### src/rtl/maxnet_pkg.sv
// Shared defaults, FSM state encoding and the accumulator-to-activation conversion
// used by the MaxNet controller and its MAC datapath.
package maxnet_pkg;

  localparam int unsigned DEF_N        = 4;
  localparam int unsigned DEF_WIDTH    = 5;
  localparam int unsigned DEF_FRAC     = 3;
  localparam int unsigned DEF_MAX_ITER = 15;

  typedef enum logic [2:0] {
    S_IDLE,
    S_LOAD,
    S_CHECK,
    S_MAC,
    S_UPDATE,
    S_DONE
  } state_e;

  // Floor shift by frac, saturate to the signed word range, then clamp negatives to 0.
  function automatic logic signed [31:0] sat_relu(input logic signed [31:0] acc,
                                                  input int unsigned       frac,
                                                  input int unsigned       width);
    logic signed [31:0] shifted;
    logic signed [31:0] max_val;
    shifted = acc >>> frac;
    max_val = (32'sd1 <<< (width - 1)) - 32'sd1;
    if (shifted < 32'sd0) begin
      return 32'sd0;
    end
    if (shifted > max_val) begin
      return max_val;
    end
    return shifted;
  endfunction

endpackage

### src/rtl/maxnet_mac.sv
// Time-shared signed multiply-accumulate with clear/enable and a combinational
// conversion of the running sum (including the current product) to an activation.
module maxnet_mac
  import maxnet_pkg::*;
#(
  parameter int unsigned WIDTH = DEF_WIDTH,
  parameter int unsigned FRAC  = DEF_FRAC,
  parameter int unsigned ACC_W = 2 * DEF_WIDTH + 2
) (
  input  logic             clk,
  input  logic             rst_n,
  input  logic             i_clr,
  input  logic             i_en,
  input  logic [WIDTH-1:0] i_a,
  input  logic [WIDTH-1:0] i_w,
  output logic [WIDTH-1:0] o_conv_c
);

  localparam int unsigned PROD_W = 2 * WIDTH;

  logic signed [PROD_W-1:0] w_prod;
  logic signed [ACC_W-1:0]  w_sum;
  logic signed [ACC_W-1:0]  r_acc;

  assign w_prod   = $signed(i_a) * $signed(i_w);
  assign w_sum    = r_acc + ACC_W'(w_prod);
  assign o_conv_c = WIDTH'(sat_relu(32'(w_sum), FRAC, WIDTH));

  // Clear wins over enable: the last term of a column is consumed via o_conv_c.
  always_ff @(posedge clk or negedge rst_n) begin
    if (!rst_n) begin
      r_acc <= '0;
    end else if (i_clr) begin
      r_acc <= '0;
    end else if (i_en) begin
      r_acc <= w_sum;
    end
  end

endmodule

### src/rtl/maxnet_controller.sv
// MaxNet winner-take-all sequencer: loads activations, iterates the network over a
// single MAC unit and reports winner / no-winner / timeout.
module maxnet_controller
  import maxnet_pkg::*;
#(
  parameter int unsigned N        = DEF_N,
  parameter int unsigned WIDTH    = DEF_WIDTH,
  parameter int unsigned FRAC     = DEF_FRAC,
  parameter int unsigned MAX_ITER = DEF_MAX_ITER
) (
  input  logic                   clk,
  input  logic                   rst_n,
  input  logic                   start,
  input  logic [N*WIDTH-1:0]     x_in,
  input  logic [N*N*WIDTH-1:0]   w_in,
  output logic                   busy,
  output logic                   done,
  output logic [$clog2(N)-1:0]   winner,
  output logic                   no_winner,
  output logic                   timeout,
  output logic [3:0]             iter_count
);

  localparam int unsigned IDX_W = $clog2(N);
  localparam int unsigned ACC_W = 2 * WIDTH + IDX_W;
  localparam int unsigned CNT_W = 4;

  state_e             r_state;
  logic [WIDTH-1:0]   r_a      [N];
  logic [WIDTH-1:0]   r_a_next [N];
  logic [IDX_W-1:0]   r_i;
  logic [IDX_W-1:0]   r_j;
  logic [CNT_W-1:0]   r_iter;
  logic               r_busy;
  logic               r_done;
  logic [IDX_W-1:0]   r_winner;
  logic               r_no_winner;
  logic               r_timeout;

  logic [WIDTH-1:0]   w_x [N];
  logic [WIDTH-1:0]   w_w [N*N];
  logic [IDX_W:0]     w_nz_cnt;
  logic [IDX_W-1:0]   w_nz_idx;
  logic               w_mac_clr;
  logic               w_mac_en;
  logic               w_last_i;
  logic [WIDTH-1:0]   w_conv;

  assign busy       = r_busy;
  assign done       = r_done;
  assign winner     = r_winner;
  assign no_winner  = r_no_winner;
  assign timeout    = r_timeout;
  assign iter_count = r_iter;

  // Unpack the flattened memory buses; {i, j} equals i*N+j because N is a power of two.
  always_comb begin
    for (int k = 0; k < N; k++) begin
      w_x[k] = x_in[k*WIDTH +: WIDTH];
    end
    for (int k = 0; k < N*N; k++) begin
      w_w[k] = w_in[k*WIDTH +: WIDTH];
    end
  end

  always_comb begin
    w_nz_cnt = '0;
    w_nz_idx = '0;
    for (int k = 0; k < N; k++) begin
      if (r_a[k] != '0) begin
        w_nz_cnt = w_nz_cnt + (IDX_W+1)'(1);
        w_nz_idx = IDX_W'(k);
      end
    end
  end

  assign w_last_i  = (r_i == IDX_W'(N - 1));
  assign w_mac_en  = (r_state == S_MAC);
  assign w_mac_clr = (r_state == S_LOAD) || (w_mac_en && w_last_i);

  maxnet_mac #(
    .WIDTH (WIDTH),
    .FRAC  (FRAC),
    .ACC_W (ACC_W)
  ) u_mac (
    .clk      (clk),
    .rst_n    (rst_n),
    .i_clr    (w_mac_clr),
    .i_en     (w_mac_en),
    .i_a      (r_a[r_i]),
    .i_w      (w_w[{r_i, r_j}]),
    .o_conv_c (w_conv)
  );

  always_ff @(posedge clk or negedge rst_n) begin
    if (!rst_n) begin
      r_state     <= S_IDLE;
      r_i         <= '0;
      r_j         <= '0;
      r_iter      <= '0;
      r_busy      <= 1'b0;
      r_done      <= 1'b0;
      r_winner    <= '0;
      r_no_winner <= 1'b0;
      r_timeout   <= 1'b0;
      for (int k = 0; k < N; k++) begin
        r_a[k]      <= '0;
        r_a_next[k] <= '0;
      end
    end else begin
      r_done <= 1'b0;
      case (r_state)
        S_IDLE: begin
          if (start) begin
            r_state     <= S_LOAD;
            r_busy      <= 1'b1;
            r_winner    <= '0;
            r_no_winner <= 1'b0;
            r_timeout   <= 1'b0;
            r_iter      <= '0;
          end
        end
        S_LOAD: begin
          for (int k = 0; k < N; k++) begin
            r_a[k] <= w_x[k][WIDTH-1] ? '0 : w_x[k];
          end
          r_i     <= '0;
          r_j     <= '0;
          r_state <= S_CHECK;
        end
        S_CHECK: begin
          if (w_nz_cnt == (IDX_W+1)'(1)) begin
            r_winner <= w_nz_idx;
            r_done   <= 1'b1;
            r_state  <= S_DONE;
          end else if (w_nz_cnt == '0) begin
            r_no_winner <= 1'b1;
            r_done      <= 1'b1;
            r_state     <= S_DONE;
          end else if (r_iter == CNT_W'(MAX_ITER)) begin
            r_timeout <= 1'b1;
            r_done    <= 1'b1;
            r_state   <= S_DONE;
          end else begin
            r_state <= S_MAC;
          end
        end
        S_MAC: begin
          // i walks the sources of neuron j; column result lands when i wraps.
          if (w_last_i) begin
            r_a_next[r_j] <= w_conv;
            r_i           <= '0;
            if (r_j == IDX_W'(N - 1)) begin
              r_j     <= '0;
              r_state <= S_UPDATE;
            end else begin
              r_j <= r_j + IDX_W'(1);
            end
          end else begin
            r_i <= r_i + IDX_W'(1);
          end
        end
        S_UPDATE: begin
          for (int k = 0; k < N; k++) begin
            r_a[k] <= r_a_next[k];
          end
          r_iter  <= r_iter + CNT_W'(1);
          r_state <= S_CHECK;
        end
        S_DONE: begin
          r_busy  <= 1'b0;
          r_state <= S_IDLE;
        end
        default: begin
          r_busy  <= 1'b0;
          r_state <= S_IDLE;
        end
      endcase
    end
  end

endmodule

### config.mk
export PLATFORM = ihp-sg13g2
export DESIGN_NAME = maxnet_controller
export DESIGN_NICKNAME = d
export VERILOG_FILES = /design/src/rtl/maxnet_pkg.sv /design/src/rtl/maxnet_mac.sv /design/src/rtl/maxnet_controller.sv
export SDC_FILE = /design/constraint.sdc
export NUM_CORES = 1
export LEC_CHECK = 0
export ABC_AREA = 1
export ABC_CLOCK_PERIOD_IN_PS = 8850
export BUFFER_PORTS_ARGS = -buffer_cell sg13g2_buf_2
export CELL_PAD_IN_SITES_DETAIL_PLACEMENT = 2
export CELL_PAD_IN_SITES_GLOBAL_PLACEMENT = 2
export CORE_MARGIN = 20
export CORE_UTILIZATION = 30
export CTS_BUF_LIST = sg13g2_buf_8 sg13g2_buf_16
export DETAILED_ROUTE_END_ITERATION = 10
export PLACE_DENSITY = 0.82
export SETUP_SLACK_MARGIN = 0.5
export SLEW_MARGIN = 20
export SYNTH_ARGS = -nofsm -noshare
export SYNTH_HDL_FRONTEND = slang
export SYNTH_SLANG_ARGS = --single-unit
### constraint.sdc
create_clock -name clk -period 8.85 [get_ports clk]
set_input_delay 0.885 -clock clk [delete_from_list [all_inputs] [get_ports clk]]
set_output_delay 0.885 -clock clk [all_outputs]
set_load 0.05 [all_outputs]
==> results of run 1 <==
==> state kept, by name, indices dropped and copies added, names as in the netlist <==
signal and flops:
r_j 2, timeout 1, done 1, r_a_next 16, busy 1, r_i 2
r_a 17, r_state 3, iter_count 4, winner 2, no_winner 1, u_mac.r_acc 12
==> kinds of logic (layout without fill, tap and decap cells) <==
logic type             count (synthesis)  after routing
AND/OR/NAND/NOR                      445            445
AO/OA/AOI/OAI                        118            118
buffers and inverters                115            256
XOR/XNOR                              64             64
flip-flops                            62             62
==> synthesized netlist by cell type (3+ instances only) <==
cell and instances:
nand4_1 5, inv_1 89, o21ai_1 59, xnor2_1 32
nand2_1 194, buf_8 4, a22oi_1 7, nor3_1 6
inv_2 3, xor2_1 32, nand3b_1 3, nor2b_1 9
nand2_2 41, dfrbpq_1 62, a21oi_1 29, nor2_1 73
nand3_1 73, buf_1 10, a21o_1 18, and2_1 8
a221oi_1 3, buf_4 4, nand2b_1 12, nor2_2 19
==> worst register-to-register path: cells and delay by family (launching register included) <==
family                 cells  stage delay [ns]
AO/OA/AOI/OAI              2             0.24
XOR/XNOR                   7             1.10
buffers and inverters      7             1.12
flip-flops                 1             0.24
AND/OR/NAND/NOR           18             1.33
==> through the flow <==
step | cell area [sq um] | hold WS (ns) | worst slack, ns
2_1_floorplan | 9650 | 0.268 | 5.47
3_3_place_gp | 10600 | 0.278 | 4.83
3_5_place_dp | 10600 | 0.286 | 4.67
4_1_cts | 11400 | 0.296 | 4.63
5_1_grt | 11400 | 0.310 | 4.12
6_report | 11400 | 0.290 | 4.71
==> layout make-up <==
cell class | count | share of cell area, %
Clock buffer | 17 | 6.60
Inverter | 94 | 4.65
Clock inverter | 2 | 0.0958
Multi-Input combinational cell | 627 | 51.0
Timing Repair Buffer | 143 | 10.9
Sequential cell | 62 | 26.7
==> final timing paths <==
path / depth (start not counted) / slack [ns] / startpoint / to
hold reg to reg: 2 / 0.29 / r_a_next[0] / r_a_next[0]
hold / removal: 2 / 0.29 / r_a_next[0] / r_a_next[0]
max in group asynchronous: 5 / 7.10 / rst_n / r_i[0]
setup / recovery: 34 / 4.71 / r_j[1] / r_a_next[17]
setup reg to reg: 34 / 4.71 / r_j[1] / r_a_next[17]
min in group asynchronous: 1 / 0.80 / rst_n / iter_count[2]
==> layer usage <==
layer / GRT usage [%] / vias up
Metal2: 19.4 / 2402
Metal4: 0 / 0
Metal3: 11.0 / 40
Metal1: - / 2890
Metal5: 0 / -
==> flow_summary.ini, run 1 <==
[placed_design]
place.gp.congestion = 0.511
portBuffers = 112
dp_cells = 926
hpwl_um = 22300

[die]
nWellTaps = 0
die_y_um = 219
die-area_sq_um = 48100
io_pins = 113
core.rowCount = 46
initial_core_util_pct = 31.0
core_region_area_sq_um = 31100
fp.dieW_um = 219

[detailed_routing]
maxUsedRoutingLayer = Metal4
drt_iter0_drc = 210
routed_via_density = 5.64
drtAntennaViolNets = 0
wl_metal4_um = 329
dr.pass1.iters = 4
drc = 0
wl_per_cell_um = 27.7
dr_wl_metal3_um = 10700
wl_metal2_um = 15200
wl_um = 26200
detailroute.via_count = 5332

[timing]
timing.slew.headroom_pct = 83.4
rsz0062_at_grt = no
finalHoldViolCount = 0
min_period_ns = 4.14
timing_worst_slew_pin_value_ns = 0.416
finalMaxSlewViolations = 0
tns_ns = 0
clock-skew-final_ns = 0.0103
fmax_mhz = 241
finalCritPeriodShare_pct = 46.8
final-setup-viol-count = 0
drv_fanout = 1

[global_route]
first_global_vias = 5907
grt_usage_pct = 7.37
antenna_found_initial = 0
grt_start_max_net_pins = 17
grt_pass1_wl_um = 40500
overflow = 0

[setup_path]
path_class = reg2reg
slowest_delay_ns = 0.24
startpoint_type = flop
cp_slowest_cell = dfrbpq_1
path_common_cell = nand2_2
critPathCaptureType = flop
cp_num_buf_inv = 7
crit_fanout = 8
cp_top_family = simple AND/OR/NAND/NOR gates
cp_data_arrival_time_ns = 4.32
cp.required_ns = 9.03

[clock_tree]
postCtsSetupBuffers = 0
ctsHoldBuffers = 0
cts.repair.resized = 0
clk_pin_slew_ns = 0.03
ctsRootBufferMaster = buf_8
cts-buffers-inserted = 17
clkSinkCount = 62
cts_buffer_depth = 2
h-tree-depth = 4
cts_tree = done
clkLatencyLatePin_ns = 0.29

[yosys]
yosys.area.top_type_share_pct = 31.5
ys_seq_area_share_pct = 31.5
avgSynthCellArea_sq_um = 12.0
synth_top_cell_by_area = dfrbpq_1
yosys_register_bits = 62
yosys_warnings = 1
synth_simple_gate_area_share_pct = 38.2
synth_comb_area_leader = simple AND/OR/NAND/NOR gates
syn_nets = 907
muxShareOfSynthArea_pct = 0
synth-xor-area-share_pct = 9.63
netlist_instances = 804
synth_compound_area_share_pct = 12.2
synth_cell_types = 29
synth.area.top_cells = dfrbpq_1 31%, nand2_1 15%, nand3_1 6.9%
synth_ff_type = dfrbpq_1
netlist_area_sq_um = 9650

[job]
max-cap-violations = 0

[outcome]
violations = max-fanout violations
status = finished with violations

[final_layout]
final-seq-area_sq_um = 3040
utilization_pct = 36.5
final_common_cell = nand2_1
final_cell_mix = 194 x nand2_1, 112 x buf_2, 91 x inv_1, 73 x nand3_1, 73 x nor2_1
area_growth_pct = 17.8
fin_cells = 945
layout.nets = 1048
multi_input_area_sq_um = 5790
drive_above_1_share_pct = 21.0
antenna_cells = 0
fillers = 2282

[worst_hold_path]
holdCritPathClass = reg2reg
Power of run 1 is not shown: default switching activity piles up to over one toggle a cycle in this logic, so the estimate is an artifact.
==> run 2, diff against run 1 <==
--- a/config.mk
+++ b/config.mk
@@ -6,7 +6,7 @@
 export NUM_CORES = 1
 export LEC_CHECK = 0
 export ABC_AREA = 1
-export ABC_CLOCK_PERIOD_IN_PS = 8850
+export ABC_CLOCK_PERIOD_IN_PS = 3600
 export BUFFER_PORTS_ARGS = -buffer_cell sg13g2_buf_2
 export CELL_PAD_IN_SITES_DETAIL_PLACEMENT = 2
 export CELL_PAD_IN_SITES_GLOBAL_PLACEMENT = 2
@@ -14,7 +14,7 @@
 export CORE_UTILIZATION = 30
 export CTS_BUF_LIST = sg13g2_buf_8 sg13g2_buf_16
 export DETAILED_ROUTE_END_ITERATION = 10
-export PLACE_DENSITY = 0.82
+export PLACE_DENSITY = 0.85
 export SETUP_SLACK_MARGIN = 0.5
 export SLEW_MARGIN = 20
 export SYNTH_ARGS = -nofsm -noshare
==> constraint.sdc (replaced) <==
create_clock -name clk -period 3.6 [get_ports clk]
set_input_delay 0.36 -clock clk [delete_from_list [all_inputs] [get_ports clk]]
set_output_delay 0.36 -clock clk [all_outputs]
set_load 0.05 [all_outputs]
==> flow_summary.ini, run 2 (synthesized netlist as in run 1, its figures left out) <==
[outcome]
status = finished with violations
violations = max-fanout violations, negative setup slack

[clock_tree]
cts_buffer_depth = 2
ctsHoldBuffers = 0
clkSinkCount = 62
clkLatencyLatePin_ns = 0.30
clk_pin_slew_ns = 0.03
cts_tree = done
h-tree-depth = 4
cts-buffers-inserted = 17
ctsRootBufferMaster = buf_8

[setup_path]
slowest_delay_ns = 0.22
cp_slowest_cell = nand3_1
cp-startpoint = r_j[0]
startpoint_type = flop
path_class = reg2reg
cp_data_arrival_time_ns = 4.31
reg2reg_slack_ns = -0.53
crit_fanout = 8
r2r_start = r_j[0]
cp.required_ns = 3.78
critPathCaptureType = flop
path_common_cell = nor2_2

[global_route]
grt_pass1_wl_um = 46200
metal4_usage_pct = 0.129
metal3_usage_pct = 12.0
overflow = 0
use_metal2_pct = 22.8
grt_usage_pct = 8.41
antenna_found_initial = 0
first_global_vias = 6453
grt_start_max_net_pins = 17
top_usage_layer = Metal2

[final_layout]
multi_input_area_sq_um = 5950
regMostFlops = r_a
drive_above_1_share_pct = 26.3
final_common_cell = nand2_1
area_growth_pct = 33.5
layout.nets = 1195
final_cell_mix = 172 x nand2_1, 138 x buf_1, 135 x buf_2, 88 x inv_1, 73 x nand3_1
final-seq-area_sq_um = 3040
fillers = 2267
largest_register_ffs = 17
finalInstanceArea_sq_um = 12900
reg_top3 = r_a: 17 flops, r_a_next: 16 flops, u_mac.r_acc: 12 flops
antenna_cells = 0

[detailed_routing]
wl_per_cell_um = 34.5
drt_iter0_drc = 495
wl_um = 37700
routed_via_density = 6.18
drtAntennaViolNets = 0
dr.pass1.iters = 4
detailroute.via_count = 6744
drc = 0

[placed_design]
placed_area_sq_um = 10800
portBuffers = 112
place.gp.congestion = 0.524
hpwl_um = 22400

[die]
initial_core_util_pct = 31.0
fp.dieW_um = 219
die_y_um = 219
io_pins = 113
core_region_area_sq_um = 31100
core.rowCount = 46
nWellTaps = 0
die-area_sq_um = 48100

[timing]
setup_ws_ns = -0.529
drv_fanout = 1
timing.slew.headroom_pct = 88.0
finalCritPeriodShare_pct = 115
finalHoldViolCount = 0
min_period_ns = 4.13
fmax_mhz = 242
rsz0062_at_grt = yes
clock-skew-final_ns = 0.00837
final-setup-viol-count = 22
finalMaxSlewViolations = 0
timing_worst_slew_pin_value_ns = 0.302
fin_hold_ws_ns = 0.296

[job]
max-cap-violations = 0

[worst_hold_path]
holdCritPathClass = reg2reg
hold_start = iter_count[1]
==> run 2: cell count changes in the layout (fill, tap and decap cells not counted), moves of 3 or more <==
| cell | before | now |
|---|---|---|
| buf_2 | 112 | 135 |
| nor2_1 | 73 | 56 |
| inv_2 | 3 | 6 |
| dfrbpq_1 | 62 | 59 |
| nor2_2 | 19 | 36 |
| buf_4 | 0 | 9 |
| nand2_2 | 41 | 63 |
| buf_1 | 31 | 138 |
| dfrbpq_2 | 0 | 3 |
| inv_1 | 91 | 88 |
| nand2_1 | 194 | 172 |
| buf_8 | 1 | 7 |
==> run 2: per-stage QoR <==
stage | TNS (ns) | std cells | util (%) | worst slack [ns]
after global routing | -13.93 | 1092 | 41.4 | -0.743
after global placement | 0 | 936 | 34.5 | 0.0656
after detailed placement | -0.188 | 936 | 34.5 | -0.0315
final | -8.95 | 1092 | 41.4 | -0.529
after floorplan | 0 | 804 | - | 0.623
after CTS | 0 | 1028 | 39.2 | 0.321
==> run 2: per-layer routing <==
layer,wire length (um),part of all wire [%],vias to the layer above
Metal5,0,0,-
Metal1,-,-,3171
Metal3,13800,37,263
Metal2,21500,57,3310
Metal4,2400,6.4,0
==> run 2: worst paths after layout <==
kind                                 endpoint  depth (start not counted)
worst max-delay path             r_a_next[17]                         36
worst min-delay path            iter_count[1]                          2
worst max register to register   r_a_next[17]                         36
worst min register to register  iter_count[1]                          2
max in group asynchronous             r_a[13]                          5
min in group asynchronous         r_a_next[5]                          2
==> run 2: what timing repair did <==
item	CTS	global route
pin swaps	34	49
setup endpoints to repair	20	24
setup buffers	73	64
resized for setup	24	52
==> run 2: critical path: cells and delay by family (launching register included) <==
kind / cells / cell delay (ns)
AO/OA/AOI/OAI: 3 / 0.32
flip-flops: 1 / 0.20
XOR/XNOR: 4 / 0.61
buffers and inverters: 10 / 0.90
AND/OR/NAND/NOR: 19 / 1.98
==> run 2: layout make-up <==
class | instances | area share [%]
clock buffer | 17 | 5.82
multi-input combinational | 627 | 46.2
timing repair buffer | 290 | 20.1
clock inverter | 2 | 0.0845
sequential | 62 | 23.6
inverter | 94 | 4.14
Power of run 2 is left out for the same reason.
==> run 3, diff against run 2 <==
--- a/config.mk
+++ b/config.mk
@@ -14,9 +14,8 @@
 export CORE_UTILIZATION = 30
 export CTS_BUF_LIST = sg13g2_buf_8 sg13g2_buf_16
 export DETAILED_ROUTE_END_ITERATION = 10
+export MAX_ROUTING_LAYER = Metal4
 export PLACE_DENSITY = 0.85
-export SETUP_SLACK_MARGIN = 0.5
-export SLEW_MARGIN = 20
 export SYNTH_ARGS = -nofsm -noshare
 export SYNTH_HDL_FRONTEND = slang
 export SYNTH_SLANG_ARGS = --single-unit
==> flow_summary.ini, run 3 (synthesized netlist as in run 1, its figures left out) <==
[outcome]
status = finished with violations
violations = max-fanout violations, negative setup slack

[timing]
timing_worst_slew_pin_value_ns = 0.330
finalCritPeriodShare_pct = 102
drv_fanout = 1
rsz0062_at_grt = yes
finalHoldViolCount = 0
min_period_ns = 3.67
fmax_mhz = 273
finalMaxSlewViolations = 0
setup_ws_ns = -0.0656
tns_ns = -0.220
fin_hold_ws_ns = 0.295
timing.slew.headroom_pct = 86.8
clock-skew-final_ns = 0.0119
final-setup-viol-count = 13

[final_layout]
layout.nets = 1118
regMostFlops = r_a
final_cell_mix = 189 x nand2_1, 117 x buf_2, 90 x inv_1, 82 x buf_1, 73 x nand3_1
antenna_cells = 0
drive_above_1_share_pct = 23.0
final_common_cell = nand2_1
reg_top3 = r_a: 17 flops, r_a_next: 16 flops, u_mac.r_acc: 12 flops
fillers = 2266
largest_register_ffs = 17
area_growth_pct = 25.5
utilization_pct = 38.9
finalInstanceArea_sq_um = 12100

[setup_path]
path_common_cell = nand2_2
cp_top_family = simple AND/OR/NAND/NOR gates
crit_fanout = 8
worst-path-stages = 38
cp_data_arrival_time_ns = 3.84
cp_num_buf_inv = 6
startpoint_type = flop
path_class = reg2reg
slowest_delay_ns = 0.22
critPathCaptureType = flop
ff2ff_path_depth = 38
cp_slowest_cell = dfrbpq_2
cp.required_ns = 3.77

[clock_tree]
clkLatencyLatePin_ns = 0.30
clk_pin_slew_ns = 0.03
cts_buffer_depth = 2
ctsRootBufferMaster = buf_8
cts-buffers-inserted = 17
ctsHoldBuffers = 0
h-tree-depth = 4
clkSinkCount = 62
cts_tree = done

[global_route]
antenna_found_initial = 0
overflow = 0
grt_usage_pct = 10.3
first_global_vias = 6101
grt_start_max_net_pins = 17
grt_pass1_wl_um = 41100

[die]
die-area_sq_um = 48100
initial_core_util_pct = 31.0
core_region_area_sq_um = 31100
io_pins = 113
core.rowCount = 46
fp.dieW_um = 219
nWellTaps = 0
die_y_um = 219

[detailed_routing]
dr.pass1.iters = 4
dr_wl_metal3_um = 11900
wl_um = 29700
wl_metal4_um = 308
maxUsedRoutingLayer = Metal4
drt_iter0_drc = 235
routed_via_density = 5.69
wl_metal2_um = 17500
drc = 0
drtAntennaViolNets = 0
detailroute.via_count = 5772
wl_per_cell_um = 29.3

[worst_hold_path]
min_path_cells = 2
holdCritPathClass = reg2reg

[placed_design]
place.gp.congestion = 0.651
placed_area_sq_um = 10800
portBuffers = 112
hpwl_um = 22400

[job]
max-cap-violations = 0
[run 3: changes by cell type in the layout (fill, tap and decap cells not counted), moves of 2 or more]
cell     change
inv_1        +2
nor2_2      -12
inv_2        -2
nand2_1     +17
nand2_2     -17
nor2_1      +12
buf_1       -56
buf_2       -18
[run 3: worst paths after layout]
path	start	end	slack, ns
setup / recovery	r_j[0]	r_a_next[12]	-0.07
hold / removal	winner[0]	winner[0]	0.30
setup reg to reg	r_j[0]	r_a_next[12]	-0.07
hold reg to reg	winner[0]	winner[0]	0.30
max in group asynchronous	rst_n	r_a[19]	2.41
min in group asynchronous	rst_n	r_a_next[5]	0.48
[run 3: area by class of cell]
class	count	area (sq um)	area share, %
Clock buffer	17	749	6.19
Clock inverter	2	10.9	0.0899
Inverter	94	530	4.38
Multi-Input combinational cell	627	5840	48.2
Sequential cell	62	3040	25.1
Timing Repair Buffer	213	1940	16.0
[run 3: metal layers]
layer / global-route usage, % / vias up
Metal1: - / 3027
Metal2: 19.4 / 2694
Metal3: 11.3 / 51
Metal4: 0 / 0
Metal5: - / -
[run 3: timing repair]
action,in CTS,in global routing
setup buffers,2,58
gates resized for setup,0,29
endpoints found under the setup margin,16,19
pin swaps,3,35
[run 3: worst min-delay path, stage by stage (launching register included)]
cell and delay [ns]:
dfrbpq_1 0.18, nand2_1 0.04, o21ai_1 0.04
[run 3: stage by stage]
stage / cells / worst slack [ns]
3_5_place_dp: 936 / -0.0315
5_1_grt: 1015 / -0.326
2_1_floorplan: 804 / 0.623
4_1_cts: 957 / 0.0213
6_report: 1015 / -0.0656
3_3_place_gp: 936 / 0.0656
Power of run 3 is left out for the same reason.
